This run uses the IHP SG13G2 PDK with a modified .lib file. The gates' delay, capacitance and power values were changed, so the results differ from those of the original IHP SG13G2. The other PDK files (.lef, .gds, wire RC) are unchanged.

[config.mk]
export PLATFORM = ihp-sg13g2
export DESIGN_NAME = row_serializer
export DESIGN_NICKNAME = d
export VERILOG_FILES = /design/src/rtl/row_serializer.sv
export SDC_FILE = /design/constraint.sdc
export NUM_CORES = 1
export LEC_CHECK = 0
export BUFFER_PORTS_ARGS = -buffer_cell sg13g2_buf_2
export CAP_MARGIN = 20
export CORE_MARGIN = 17
export CORE_UTILIZATION = 52
export CTS_BUF_LIST = sg13g2_buf_8
export CTS_CLUSTER_SIZE = 6
export DETAILED_ROUTE_END_ITERATION = 16
export HOLD_SLACK_MARGIN = 0.05
export LIB_FILES = /design/modified/sg13g2_stdcell_typ_1p20V_25C.lib
export PLACE_DENSITY = 0.87
export SYNTH_ARGS = -nofsm -noshare
export SYNTH_HDL_FRONTEND = slang
export SYNTH_SLANG_ARGS = --single-unit
[constraint.sdc]
create_clock -name clk -period 0.8 [get_ports clk]
set_input_delay 0.08 -clock clk [delete_from_list [all_inputs] [get_ports clk]]
set_output_delay 0.08 -clock clk [all_outputs]
set_load 0.01 [all_outputs]
[src/rtl/row_serializer.sv]
// Row serializer: fetches one LENGTH-word row from the shift-RAM line buffer
// and streams it out LSB word first on a valid/ready interface.
module row_serializer #(
  parameter int unsigned DATA_WIDTH = 16,
  parameter int unsigned LENGTH     = 25,
  parameter int unsigned ADDR_WIDTH = 8,
  parameter int unsigned CNT_WIDTH  = 5
) (
  input  logic                         clk,
  input  logic                         rst_n,
  input  logic                         start,
  input  logic [ADDR_WIDTH-1:0]        row_addr,
  output logic [ADDR_WIDTH-1:0]        rd_addr,
  input  logic [DATA_WIDTH*LENGTH-1:0] row_in,
  output logic [DATA_WIDTH-1:0]        dout,
  output logic                         dout_valid,
  input  logic                         dout_ready,
  output logic [CNT_WIDTH-1:0]         word_idx,
  output logic                         busy,
  output logic                         done
);

  localparam int unsigned ROW_WIDTH = DATA_WIDTH * LENGTH;
  localparam logic [CNT_WIDTH-1:0] LAST_IDX = CNT_WIDTH'(LENGTH - 1);

  typedef enum logic [1:0] {
    IDLE  = 2'd0,
    FETCH = 2'd1,
    LOAD  = 2'd2,
    SEND  = 2'd3
  } state_t;

  state_t               state;
  logic [ROW_WIDTH-1:0] shreg;

  // dout is a slice of the shift register, so it never sees row_in combinationally
  assign dout = shreg[DATA_WIDTH-1:0];

  always_ff @(posedge clk or negedge rst_n) begin
    if (!rst_n) begin
      state      <= IDLE;
      rd_addr    <= '0;
      shreg      <= '0;
      dout_valid <= 1'b0;
      word_idx   <= '0;
      busy       <= 1'b0;
      done       <= 1'b0;
    end else begin
      done <= 1'b0;
      case (state)
        IDLE: begin
          if (start) begin
            rd_addr <= row_addr;
            busy    <= 1'b1;
            state   <= FETCH;
          end
        end
        // line buffer samples rd_addr at the end of this cycle
        FETCH: state <= LOAD;
        LOAD: begin
          shreg      <= row_in;
          word_idx   <= '0;
          dout_valid <= 1'b1;
          state      <= SEND;
        end
        SEND: begin
          if (dout_valid && dout_ready) begin
            if (word_idx == LAST_IDX) begin
              dout_valid <= 1'b0;
              done       <= 1'b1;
              word_idx   <= '0;
              shreg      <= '0;
              busy       <= 1'b0;
              state      <= IDLE;
            end else begin
              shreg    <= {{DATA_WIDTH{1'b0}}, shreg[ROW_WIDTH-1:DATA_WIDTH]};
              word_idx <= word_idx + CNT_WIDTH'(1);
            end
          end
        end
        default: state <= IDLE;
      endcase
    end
  end

endmodule

[ihp-sg13g2_excerpts/config.mk]
# Excerpt of ihp-sg13g2/config.mk
# The design's config.mk overrides what is set with ?=.
export DONT_USE_CELLS += \
sg13g2_lgcp_1 \
sg13g2_sighold \
sg13g2_slgcp_1 \
sg13g2_dfrbp_2
export CORE_MARGIN ?= 17.5
export PLACE_DENSITY ?= 0.65
export MIN_ROUTING_LAYER    ?= Metal2
export MAX_ROUTING_LAYER    ?= Metal5
[ihp-sg13g2_excerpts/tech.lef]
# Excerpt of ihp-sg13g2/lef/sg13g2_tech.lef
LAYER Metal1
  TYPE ROUTING ;
  DIRECTION HORIZONTAL ;
  PITCH 0.42 ;
  WIDTH 0.16 ;
END Metal1
LAYER Metal2
  TYPE ROUTING ;
  DIRECTION VERTICAL ;
  PITCH 0.48 ;
  WIDTH 0.20 ;
END Metal2
LAYER Metal3
  TYPE ROUTING ;
  DIRECTION HORIZONTAL ;
  PITCH 0.42 ;
  WIDTH 0.20 ;
END Metal3
LAYER Metal4
  TYPE ROUTING ;
  DIRECTION VERTICAL ;
  PITCH 0.48 ;
  WIDTH 0.20 ;
END Metal4
LAYER Metal5
  TYPE ROUTING ;
  DIRECTION HORIZONTAL ;
  PITCH 0.42 ;
  WIDTH 0.20 ;
END Metal5
# Excerpt of ihp-sg13g2/lef/sg13g2_stdcell.lef
SITE CoreSite
  CLASS CORE ;
  SIZE 0.48 BY 3.78 ;
END CoreSite
[ihp-sg13g2_excerpts/setRC.tcl]
# Excerpt of ihp-sg13g2/setRC.tcl
# Resistance in kohm and capacitance in pF, per um of wire. Final timing uses extracted values instead.
set_layer_rc -layer Metal2 -resistance 2.53519E-03 -capacitance 1.69121E-04
set_layer_rc -layer Metal3 -resistance 1.54329E-03 -capacitance 1.82832E-04
set_layer_rc -layer Metal4 -resistance 6.31424E-04 -capacitance 1.66454E-04
set_layer_rc -layer Metal5 -resistance 6.84051E-04 -capacitance 8.57431E-05
set_wire_rc -signal -resistance 2.07259E-03 -capacitance 1.73072E-04
set_wire_rc -clock -resistance 2.48603E-03 -capacitance 1.44812E-04
[ihp-sg13g2_excerpts/modified/cells.lib]
/* modified .lib (not the original values) */
/* An excerpt, not the whole library; the values are the modified ones that the flow read. It holds,
   for a selection of cell families, the type with the most total area after synthesis. Some cells
   of the worst setup path after layout are included. Delay tables are given for some arcs of that
   path, cut to the rows and columns near its slews and loads. Where several tables fit an arc's
   edges, the slowest sets its delay; tables that set no delay on this path are left out. The other
   tables are samples, cut to their first index points. Everything else is left out. */
/* /design/modified/sg13g2_stdcell_typ_1p20V_25C.lib (modified) */
library (sg13g2_stdcell_typ_1p20V_25C) {
  delay_model : table_lookup;
  capacitive_load_unit (1,pf);
  leakage_power_unit : "1pW";
  time_unit : "1ns";
  voltage_unit : "1V";
  nom_voltage : 1.2;
  power_lut_template (POWER_7x7ds1) {
    variable_1 : input_transition_time;
    variable_2 : total_output_net_capacitance;
  }
  lu_table_template (TIMING_DELAY_7x7ds1) {
    variable_1 : input_net_transition;
    variable_2 : total_output_net_capacitance;
  }
  power_lut_template (passive_POWER_7x1ds1) {
    variable_1 : input_transition_time;
  }
  cell (sg13g2_a21o_1) {
    area : 12.7008;
    pin (X) {
      direction : "output";
      function : "((A1*A2)+B1)";
      timing () {
        related_pin : "A1";
        timing_sense : positive_unate;
        timing_type : combinational;
        when : "!B1";
        cell_fall (TIMING_DELAY_7x7ds1) {
          index_1 ("0.0186, 0.0966, 0.174");
          index_2 ("0.001, 0.0234");
          values ( \
            "0.0901907, 0.152557", \
            "0.119476, 0.182505", \
            "0.139163, 0.203919" \
          );
        }
      }
    }
    pin (A1) {
      direction : "input";
      capacitance : 0.00369591;
      rise_capacitance : 0.00368557;
      fall_capacitance : 0.00370626;
    }
    pin (A2) {
      direction : "input";
      capacitance : 0.00381798;
      rise_capacitance : 0.00387789;
      fall_capacitance : 0.00375806;
    }
    pin (B1) {
      direction : "input";
      capacitance : 0.00357902;
      rise_capacitance : 0.00366651;
      fall_capacitance : 0.00349154;
    }
  }
  cell (sg13g2_a22oi_1) {
    area : 10.8486;
    cell_leakage_power : 113.869;
    pin (Y) {
      direction : "output";
      function : "!((A1*A2)+(B1*B2))";
      internal_power () {
        related_pin : "B2";
        rise_power (POWER_7x7ds1) {
          index_1 ("0.0186, 0.0966");
          index_2 ("0.001, 0.0234, 0.039");
          values ( \
            "0.00312684, 0.0034221, 0.00340784", \
            "0.00280686, 0.00314887, 0.00322187" \
          );
        }
      }
    }
    pin (A1) {
      direction : "input";
      capacitance : 0.00422091;
      rise_capacitance : 0.00418958;
      fall_capacitance : 0.00425224;
    }
    pin (A2) {
      direction : "input";
      capacitance : 0.00421014;
      rise_capacitance : 0.00428;
      fall_capacitance : 0.00414029;
    }
    pin (B1) {
      direction : "input";
      capacitance : 0.0041315;
      rise_capacitance : 0.00431807;
      fall_capacitance : 0.00394495;
    }
    pin (B2) {
      direction : "input";
      capacitance : 0.00410093;
      rise_capacitance : 0.00418715;
      fall_capacitance : 0.00401472;
    }
  }
  cell (sg13g2_and2_1) {
    area : 9.072;
    cell_leakage_power : 81.1899;
    pin (X) {
      direction : "output";
      function : "(A*B)";
      timing () {
        related_pin : "A";
        timing_sense : positive_unate;
        timing_type : combinational;
        cell_rise (TIMING_DELAY_7x7ds1) {
          index_1 ("0.0186, 0.0966, 0.174");
          index_2 ("0.001, 0.0234");
          values ( \
            "0.0503861, 0.102662", \
            "0.0748503, 0.127866", \
            "0.0909044, 0.144548" \
          );
        }
      }
    }
    pin (A) {
      direction : "input";
      capacitance : 0.00300022;
      rise_capacitance : 0.00300236;
      fall_capacitance : 0.00299807;
    }
    pin (B) {
      direction : "input";
      capacitance : 0.00299262;
      rise_capacitance : 0.00305561;
      fall_capacitance : 0.00292963;
    }
  }
  cell (sg13g2_buf_2) {
    area : 9.072;
    pin (X) {
      direction : "output";
      function : "A";
      timing () {
        related_pin : "A";
        timing_sense : positive_unate;
        timing_type : combinational;
        cell_fall (TIMING_DELAY_7x7ds1) {
          index_1 ("0.0186, 0.0966");
          index_2 ("0.001, 0.0468");
          values ( \
            "0.0366286, 0.0735408", \
            "0.0583972, 0.0960894" \
          );
        }
      }
    }
    pin (A) {
      direction : "input";
      capacitance : 0.0024883;
      rise_capacitance : 0.00252985;
      fall_capacitance : 0.00244674;
    }
  }
  cell (sg13g2_buf_8) {
    area : 23.5872;
    cell_leakage_power : 387.906;
    pin (X) {
      direction : "output";
      function : "A";
      timing () {
        related_pin : "A";
        timing_sense : positive_unate;
        timing_type : combinational;
        cell_fall (TIMING_DELAY_7x7ds1) {
          index_1 ("0.0186, 0.0966");
          index_2 ("0.001, 0.1872");
          values ( \
            "0.0378245, 0.0771504", \
            "0.0601188, 0.100171" \
          );
        }
      }
    }
    pin (A) {
      direction : "input";
      capacitance : 0.00813749;
      rise_capacitance : 0.00827341;
      fall_capacitance : 0.00800158;
    }
  }
  cell (sg13g2_dfrbpq_1) {
    area : 48.9888;
    cell_leakage_power : 541.147;
    pin (Q) {
      direction : "output";
      function : "IQ";
    }
    pin (CLK) {
      direction : "input";
      capacitance : 0.00324053;
      rise_capacitance : 0.00347414;
      fall_capacitance : 0.00296797;
      internal_power () {
        rise_power (passive_POWER_7x1ds1) {
          index_1 ("0.0186, 0.0966");
          values ( \
            "0.0169016, 0.0163106" \
          );
        }
      }
    }
    pin (D) {
      direction : "input";
      capacitance : 0.00166096;
      rise_capacitance : 0.00164915;
      fall_capacitance : 0.00167277;
    }
    pin (RESET_B) {
      direction : "input";
      capacitance : 0.00595139;
      rise_capacitance : 0.00596301;
      fall_capacitance : 0.0059417;
    }
    ff (IQ,IQN) {
      clear : "RESET_B'";
      clocked_on : "CLK";
      next_state : "D";
    }
  }
  cell (sg13g2_dfrbpq_2) {
    area : 50.8032;
    pin (Q) {
      direction : "output";
      function : "IQ";
      timing () {
        related_pin : "CLK";
        timing_sense : non_unate;
        timing_type : rising_edge;
        cell_rise (TIMING_DELAY_7x7ds1) {
          index_1 ("0.0186, 0.0966");
          index_2 ("0.001, 0.0468, 0.078");
          values ( \
            "0.155755, 0.222498, 0.263008", \
            "0.190676, 0.25741, 0.297889" \
          );
        }
      }
    }
    pin (CLK) {
      direction : "input";
      capacitance : 0.0032515;
      rise_capacitance : 0.00348551;
      fall_capacitance : 0.00297848;
    }
    pin (D) {
      direction : "input";
      capacitance : 0.00166524;
      rise_capacitance : 0.0016536;
      fall_capacitance : 0.00167689;
    }
    pin (RESET_B) {
      direction : "input";
      capacitance : 0.00600294;
      rise_capacitance : 0.00601506;
      fall_capacitance : 0.00599285;
    }
    ff (IQ,IQN) {
      clear : "RESET_B'";
      clocked_on : "CLK";
      next_state : "D";
    }
  }
  cell (sg13g2_inv_1) {
    area : 5.4432;
    cell_leakage_power : 64.8933;
    pin (Y) {
      direction : "output";
      function : "!(A)";
      timing () {
        related_pin : "A";
        timing_sense : negative_unate;
        timing_type : combinational;
        cell_rise (TIMING_DELAY_7x7ds1) {
          index_1 ("0.0186, 0.0966");
          index_2 ("0.001, 0.0234");
          values ( \
            "0.0211816, 0.0874438", \
            "0.0410284, 0.1312" \
          );
        }
      }
    }
    pin (A) {
      direction : "input";
      capacitance : 0.00364166;
      rise_capacitance : 0.00370738;
      fall_capacitance : 0.00357595;
    }
  }
  cell (sg13g2_mux2_1) {
    area : 18.144;
    cell_leakage_power : 285.753;
    pin (X) {
      direction : "output";
      function : "(!S*A0)+(S*A1)";
      timing () {
        related_pin : "A0";
        timing_sense : positive_unate;
        timing_type : combinational;
        cell_rise (TIMING_DELAY_7x7ds1) {
          index_1 ("0.0186, 0.0966");
          index_2 ("0.001, 0.0234, 0.039");
          values ( \
            "0.0762072, 0.144328, 0.187146", \
            "0.110464, 0.178905, 0.221816" \
          );
        }
      }
    }
    pin (A0) {
      direction : "input";
      capacitance : 0.00308641;
      rise_capacitance : 0.00313354;
      fall_capacitance : 0.00303927;
    }
    pin (A1) {
      direction : "input";
      capacitance : 0.00320192;
      rise_capacitance : 0.00324886;
      fall_capacitance : 0.00315498;
    }
    pin (S) {
      direction : "input";
      capacitance : 0.00560584;
      rise_capacitance : 0.00565721;
      fall_capacitance : 0.00555447;
    }
  }
  cell (sg13g2_nand2_2) {
    area : 10.8864;
    pin (Y) {
      direction : "output";
      function : "!(A*B)";
      timing () {
        related_pin : "A";
        timing_sense : negative_unate;
        timing_type : combinational;
        cell_fall (TIMING_DELAY_7x7ds1) {
          index_1 ("0.0186, 0.0966");
          index_2 ("0.001, 0.0468");
          values ( \
            "0.0166554, 0.0770922", \
            "0.0291985, 0.101931" \
          );
        }
      }
    }
    pin (A) {
      direction : "input";
      capacitance : 0.00704544;
      rise_capacitance : 0.00716212;
      fall_capacitance : 0.00692878;
    }
    pin (B) {
      direction : "input";
      capacitance : 0.00719854;
      rise_capacitance : 0.00749991;
      fall_capacitance : 0.00689718;
    }
  }
  cell (sg13g2_nand3_1) {
    area : 9.072;
    cell_leakage_power : 61.0294;
    pin (Y) {
      direction : "output";
      function : "!(A*B*C)";
      internal_power () {
        related_pin : "C";
        rise_power (POWER_7x7ds1) {
          index_1 ("0.0186, 0.0966");
          index_2 ("0.001, 0.0234, 0.039");
          values ( \
            "0.00293375, 0.00294861, 0.0028992", \
            "0.00266891, 0.00281552, 0.00280829" \
          );
        }
      }
    }
    pin (A) {
      direction : "input";
      capacitance : 0.00362851;
      rise_capacitance : 0.00367383;
      fall_capacitance : 0.00358319;
    }
    pin (B) {
      direction : "input";
      capacitance : 0.00379196;
      rise_capacitance : 0.00392479;
      fall_capacitance : 0.00365913;
    }
    pin (C) {
      direction : "input";
      capacitance : 0.00375375;
      rise_capacitance : 0.00390632;
      fall_capacitance : 0.00360119;
    }
  }
  cell (sg13g2_nor2_1) {
    area : 7.2576;
    cell_leakage_power : 52.2418;
    pin (Y) {
      direction : "output";
      function : "!(A+B)";
      timing () {
        related_pin : "A";
        timing_sense : negative_unate;
        timing_type : combinational;
        cell_rise (TIMING_DELAY_7x7ds1) {
          index_1 ("0.0186, 0.0966");
          index_2 ("0.001, 0.0234, 0.039");
          values ( \
            "0.0427869, 0.176375, 0.26795", \
            "0.0669228, 0.208121, 0.300003" \
          );
        }
      }
    }
    pin (A) {
      direction : "input";
      capacitance : 0.00428736;
      rise_capacitance : 0.00424717;
      fall_capacitance : 0.00432754;
    }
    pin (B) {
      direction : "input";
      capacitance : 0.00411587;
      rise_capacitance : 0.00421981;
      fall_capacitance : 0.00401193;
    }
  }
  cell (sg13g2_o21ai_1) {
    area : 9.072;
    cell_leakage_power : 83.5824;
    pin (Y) {
      direction : "output";
      function : "!((A1+A2)*B1)";
      timing () {
        related_pin : "A1";
        timing_sense : negative_unate;
        timing_type : combinational;
        cell_rise (TIMING_DELAY_7x7ds1) {
          index_1 ("0.0186, 0.0966, 0.174");
          index_2 ("0.001, 0.0234");
          values ( \
            "0.0608258, 0.203501", \
            "0.086767, 0.232989", \
            "0.103634, 0.258226" \
          );
        }
      }
    }
    pin (A1) {
      direction : "input";
      capacitance : 0.00485503;
      rise_capacitance : 0.00498842;
      fall_capacitance : 0.00472164;
    }
    pin (A2) {
      direction : "input";
      capacitance : 0.00481046;
      rise_capacitance : 0.00507966;
      fall_capacitance : 0.00454127;
    }
    pin (B1) {
      direction : "input";
      capacitance : 0.00462187;
      rise_capacitance : 0.00475145;
      fall_capacitance : 0.00449228;
    }
  }
}
(results with the modified .lib)
After elaboration in Yosys (flattened, before gate mapping)
Cells that the tools add are included.
{ "classes": {"addsub": 1, "n_eq_ne": 7, "n_mux": 18, "reduce_logical": 9} }
{ "op_table": {"columns": ["operator", "n"], "rows": [
  ["$pmux 400 s2", 1],
  ["$mux 400", 1],
  ["$mux 384", 1],
  ["$mux 5", 2],
  ["$pmux 5 s2", 1],
  ["$pmux 2 s4", 1],
  ["$mux 1", 6],
  ["$mux 2", 3],
  ["$ne 2x2->1 const B", 3],
  ["$reduce_and 3->1", 2],
  ["$add 5x1->5 const B", 1],
  ["$eq 5x5->1 const B", 1],
  ["$eq 2x2->1 const B", 2],
  ["$pmux 1 s2", 2],
  ["$reduce_and 2->1", 2],
  ["$reduce_and 4->1", 1],
  ["$reduce_bool 2->1", 2],
  ["$eq 2x1->1 const B", 1],
  ["$logic_not 2->1", 1],
  ["$logic_and 1x1->1", 1]
]} }
{ "word_totals": {"reg_bits": 418, "inputBits": 412, "elab_cells": 42} }

Depth between registers and ports, before layout
{ "depth": {"depth_word": 4, "depth_mapped": 9} }

Worst setup path after synthesis
OpenSTA, ideal clock, no wires.
{ "synth_timing": {"path_type": "register to register", "from": "reg dout_valid", "to": "reg shreg[377]", "setup_ns": 0.119, "t_arrival_ns": 0.674, "required_ns": 0.681, "path_slack_ns": 0.008, "stages_incl_launch_ff": 9, "n_path_buf": 5, "period_less_slack_ns": 0.792, "cell_sequence": "dfrbpq_1 > nand2_2 > a21o_1 > buf_4 > buf_8 > buf_16 > buf_8 > buf_8 > a22oi_1"} }
{ "synth_between": {"elab_chain_cells": 3} }
{ "synth_lines": {"columns": ["item", "line_no", "text"], "rows": [
  ["start: declaration", "16", "output logic dout_valid,"],
  ["start signal: assignment", "44", "dout_valid <= 1'b0;"],
  ["start signal: assignment", "63", "dout_valid <= 1'b1;"],
  ["start signal: assignment", "69", "dout_valid <= 1'b0;"],
  ["$logic_and 1x1->1", "67", "if (dout_valid && dout_ready) begin"],
  ["$ne 2x2->1 (no line)", null, null],
  ["$reduce_and 2->1 (no line)", null, null],
  ["end signal: assignment", "61", "shreg <= row_in;"],
  ["end signal: assignment", "76", "shreg <= {{DATA_WIDTH{1'b0}}, shreg[ROW_WIDTH-1:DATA_WIDTH]};"],
  ["end: declaration", "34", "logic [ROW_WIDTH-1:0] shreg;"]
]} }
No other way between the ends.
A chain may end at the register's enable or synchronous reset.

Final worst setup path
{ "layout_timing": {"from": "reg dout_valid", "to": "reg shreg[161]"} }
Same word-level chain as after synthesis.

Cells and area after synthesis, for the excerpt's cell types
{ "synth_cells_by_type": {"columns": ["cell_type", "n", "total_area_um2"], "rows": [
  ["dfrbpq_1", 418, 20477.3],
  ["a22oi_1", 400, 4339.4],
  ["nand3_1", 386, 3501.8],
  ["inv_1", 402, 2188.2],
  ["buf_8", 91, 2146.4],
  ["buf_2", 81, 734.8],
  ["mux2_1", 8, 145.2],
  ["o21ai_1", 8, 72.6],
  ["nor2_1", 5, 36.3],
  ["a21o_1", 1, 12.7],
  ["nand2_2", 1, 10.9],
  ["and2_1", 1, 9.1],
  ["types not in the excerpt (11)", 490, 5552.1],
  ["all cells", 2292, 39226.7]
]} }

Worst setup path after layout, arc by arc
With extracted wires. A load is pins plus wire; the timer also models wire resistance, so a delay can differ from the table's value at that load.
{ "layout_launch": {"path_type": "register to register", "launch_clock_arrival_ns": 0.1943} }
{ "layout_path_arcs": {"columns": ["cell_type", "arc", "edge_in_out", "wire_delay_in_ns", "in_slew_ns", "fanout", "load_cap_pF", "cell_delay_ns", "out_arrival_ns"], "rows": [
  ["dfrbpq_2", "CLK to Q", "rise to rise", 0.0000, 0.0184, 2, 0.0208, 0.1843, 0.3786],
  ["nand2_2", "A to Y", "rise to fall", 0.0005, 0.0505, 2, 0.0158, 0.0428, 0.4219],
  ["a21o_1", "A1 to X", "fall to fall", 0.0004, 0.0370, 2, 0.0148, 0.1356, 0.5579],
  ["buf_2", "A to X", "fall to fall", 0.0002, 0.0602, 1, 0.0120, 0.0571, 0.6152],
  ["buf_8", "A to X", "fall to fall", 0.0002, 0.0190, 6, 0.0929, 0.0549, 0.6702],
  ["buf_16", "A to X", "fall to fall", 0.0014, 0.0306, 7, 0.0736, 0.0482, 0.7199],
  ["buf_16", "A to X", "fall to fall", 0.0024, 0.0179, 5, 0.0494, 0.0426, 0.7649],
  ["buf_16", "A to X", "fall to fall", 0.0005, 0.0148, 4, 0.0435, 0.0411, 0.8065],
  ["a21oi_2", "B1 to Y", "fall to rise", 0.0010, 0.0142, 1, 0.0191, 0.0906, 0.8980],
  ["a22oi_1", "B2 to Y", "rise to fall", 0.0006, 0.0985, 1, 0.0208, 0.1548, 1.0534]
]} }
{ "layout_path_end": {"t_arrival_ns": 1.0541, "required_ns": 0.8527, "path_slack_ns": -0.2014} }

(results with the modified .lib)
==> results.cfg <==
[run_status]
outcome = finished with violations
failing_checks = max-fanout violations, negative setup slack

[detailed_routing]
routedWlPerCell_um = 41.8
final_antenna_net_count = 0
number_of_vias_per_cell_after_detailed_routing = 7.54
metal3_length_um = 53100
initialDrtViolationCount = 3098
metal2_length_um = 63900
metal4_wirelength_um = 22400
drt-pass1-iter-count = 5
number_of_vias_in_the_routed_layout = 25200
routed_wl_um = 140000
remaining_drc_errors = 0
highest_layer = Metal5

[floorplan]
core_region_area_mm2 = 0.0746
floorplan.initialDensity = 0.526
core.rowCount = 72
num_tap_cells = 0
io-pin-count = 444
floorplan.die.width_um = 309
die_h_um = 309
floorplan.die_area_mm2 = 0.0953

[cells_and_area]
number_of_diodes = 0
synthToLayoutAreaGrowth_pct = 41.1
finalInstanceArea_mm2 = 0.0554
fill_cells = 2533
final_net_count = 3746
final_layout_size_suffix_gt1_frac = 0.400

[clocking]
tritoncts_clock_tree = built
clock_latency_reported_for_the_late_side_of_the_worst_skew_pair_ns = 0.20
htree_levels = 4
cts.path.max_buffers = 3
cts.sink_count = 418
cts.clk_slew.worst_paths_ns = 0.02
cts_root_buffer = sg13g2_buf_8
cts_inserted_buffers = 87

[logic_synthesis]
synth_top_area_frac = 0.522
syn_area_per_cell_um2 = 17.1
synth-seq-cells = 418
synth.largest_area_cell = sg13g2_dfrbpq_1
seq_area_frac_synth = 0.522
yosys_warnings = 1
syn_inst = 2292
net_count_after_synthesis = 2704
synthTopCellsByArea = sg13g2_dfrbpq_1, sg13g2_a22oi_1, sg13g2_nand3_1, sg13g2_a21oi_1, sg13g2_inv_1
synthesis.area_mm2 = 0.0392
synth.lib_cells_used.distinct = 23

[critical_path]
crit_slowest_cell = sg13g2_dfrbpq_2
worst-path-stages = 9
reg2reg_to = shreg[161]$_DFFE_PN0P_
critical_path.reg2reg.startpoint = dout_valid$_DFFE_PN0P_
crit_path_frequent_cell = sg13g2_buf_16
cp_num_buf_inv = 5
cells_traversed_along_the_worst_timing_path = nand2_2 > a21o_1 > buf_2 > buf_8 > buf_16 > buf_16 > buf_16 > a21oi_2 > a22oi_1
critical_path.top_delay_family = compound AO/OA/AOI/OAI gates
crit_start = dout_valid$_DFFE_PN0P_
worstRegToRegCells = 9
cp-start-kind = flip-flop
kind_of_critical_path = reg -> reg
setup.reg_to_reg.worst_slack_ns = -0.20
critical-path-max-stage-delay_ns = 0.18
crit_arrival_ns = 1.05
timing.critical_path.to_type = flip-flop
critical_path.endpoint = shreg[161]$_DFFE_PN0P_
critical_path_peak_fanout = 7
critical_path_required_ns = 0.85

[sta]
number_of_max_fanout_violations_in_the_final_report = 1
postLayoutSetupSlackWorst_ns = -0.201
worst_pin_slew_ns = 0.226
maxSlewHeadroom = 0.910
worst_setup_skew_after_layout_ns = 0.00843
finalCriticalPeriod_ns = 1.00
fmaxAchievable_mhz = 999
final-hold-violation-count = 0
final_min_period_over_clock_period = 1.25
slew_violations = 0
rsz0062_at_grt = yes
finalSetupViolations = 404

[placed_design]
final_gp_congestion = 0.592
post-place-ws_ns = -0.264
detailedPlacementHpwl_um = 81600
port_buffers = 443
placedInstanceArea_mm2 = 0.0452

[grt]
congestion_overflow_gr = 0
grt_pass1_vias = 22900
grt_use_total = 0.170
initial_antenna_violation_count = 0
grt_max_degree = 17
grt_pass1_wl_um = 186000

[job]
drv_cap = 0

[min_path]
hold_path_class = in -> reg
[metrics by stage]
| stage | setup TNS (ns) | instances | util | hold slack (ns) |
|---|---|---|---|---|
| floorplan | 0 | 2292 | - | 0.170 |
| global placement | -10.98 | 3018 | 0.605 | 0.245 |
| detailed placement | -29.03 | 3025 | 0.606 | 0.248 |
| CTS | -7.49 | 3270 | 0.706 | 0.0500 |
| global route | -47.23 | 3344 | 0.742 | 0.0375 |
| finish | -27.46 | 3344 | 0.742 | 0.0674 |
[Yosys cell counts]
| master | number |
|---|---|
| sg13g2_a21oi_1 | 248 |
| sg13g2_a21oi_2 | 140 |
| sg13g2_a22oi_1 | 400 |
| sg13g2_nand2_2 | 1 |
| sg13g2_mux2_1 | 8 |
| sg13g2_buf_1 | 18 |
| sg13g2_nand2b_1 | 1 |
| sg13g2_inv_1 | 402 |
| sg13g2_nand2_1 | 8 |
| sg13g2_a21o_1 | 1 |
| sg13g2_dfrbpq_1 | 418 |
| sg13g2_nor2_1 | 5 |
| sg13g2_inv_2 | 1 |
| sg13g2_buf_2 | 81 |
| sg13g2_o21ai_1 | 8 |
| sg13g2_and2_1 | 1 |
| sg13g2_buf_4 | 63 |
| sg13g2_nor2_2 | 3 |
| sg13g2_nand3_1 | 386 |
| sg13g2_nor3_1 | 2 |
| sg13g2_buf_16 | 1 |
| sg13g2_nand4_1 | 5 |
| sg13g2_buf_8 | 91 |
[logic make-up (layout without fill, tap and decap cells)]
logic type,Yosys count,in the layout,share of synthesized area
buf+inv,657,1709,0.157
compound gates,797,797,0.222
simple gates,412,412,0.0951
flops,418,418,0.522
mux,8,8,0.00370
[cells in the final DEF, fill, tap and decap left out]
master and count:
sg13g2_a21o_1 1, sg13g2_a21oi_1 40, sg13g2_a21oi_2 348, sg13g2_a22oi_1 400, sg13g2_and2_2 1, sg13g2_buf_1 178, sg13g2_buf_16 56, sg13g2_buf_2 552
sg13g2_buf_4 114, sg13g2_buf_8 254, sg13g2_dfrbpq_1 413, sg13g2_dfrbpq_2 5, sg13g2_dlygate4sd3_1 150, sg13g2_inv_1 404, sg13g2_inv_2 1, sg13g2_mux2_1 8
sg13g2_nand2_1 6, sg13g2_nand2_2 3, sg13g2_nand2b_1 1, sg13g2_nand3_1 386, sg13g2_nand4_1 5, sg13g2_nor2_1 4, sg13g2_nor2_2 4, sg13g2_nor3_1 2
sg13g2_o21ai_1 8
[state kept, by name, indices dropped and copies added, names as in the netlist]
| name | flops |
|---|---|
| busy | 1 |
| done | 1 |
| dout_valid | 1 |
| rd_addr | 8 |
| shreg | 400 |
| state | 2 |
| word_idx | 5 |
[worst reg2reg max path, delay by kind of cell (launching register included)]
family / cells / stage delay, ns
compound gates: 3 / 0.39
flops: 1 / 0.18
simple gates: 1 / 0.04
buf+inv: 5 / 0.26
[how the worst min path moves through the flow]
stage | from | to | slack (ns) | cells past startpoint
2_1_floorplan | rst_n | busy$_DFFE_PN0P_ | 0.17 | 0
3_3_place_gp | row_addr[5] | rd_addr[5]$_DFFE_PN0P_ | 0.25 | 2
3_5_place_dp | row_addr[5] | rd_addr[5]$_DFFE_PN0P_ | 0.25 | 2
4_1_cts | row_in[2] | shreg[2]$_DFFE_PN0P_ | 0.05 | 3
5_1_grt | row_in[14] | shreg[14]$_DFFE_PN0P_ | 0.04 | 3
6_report | row_in[390] | shreg[390]$_DFFE_PN0P_ | 0.07 | 3
[layer usage]
metal	up-vias	global-route usage
Metal1	10500	-
Metal5	-	0.000615
Metal3	2523	0.234
Metal4	72	0.0356
Metal2	12100	0.434
[final cells by class]
type | instances | area, um2 | share of cell area
multi-input combinational | 1217 | 13700 | 0.248
clock buffer | 97 | 2290 | 0.0413
clock inverter | 2 | 10.9 | 0.000197
sequential | 418 | 20500 | 0.370
timing repair buffer | 1207 | 16600 | 0.301
inverter | 403 | 2200 | 0.0396
[timing repair]
action / CTS / global route
gates resized for setup: 496 / 195
endpoints found under the hold margin: 127 / 23
setup buffers: 21 / 58
cloned: 0 / 0
hold buffers: 127 / 23
pin swaps: 263 / 153
setup endpoints to repair: 403 / 418
Power is not shown: default switching activity piles up to over one toggle a cycle in this logic, so the estimate is an artifact.
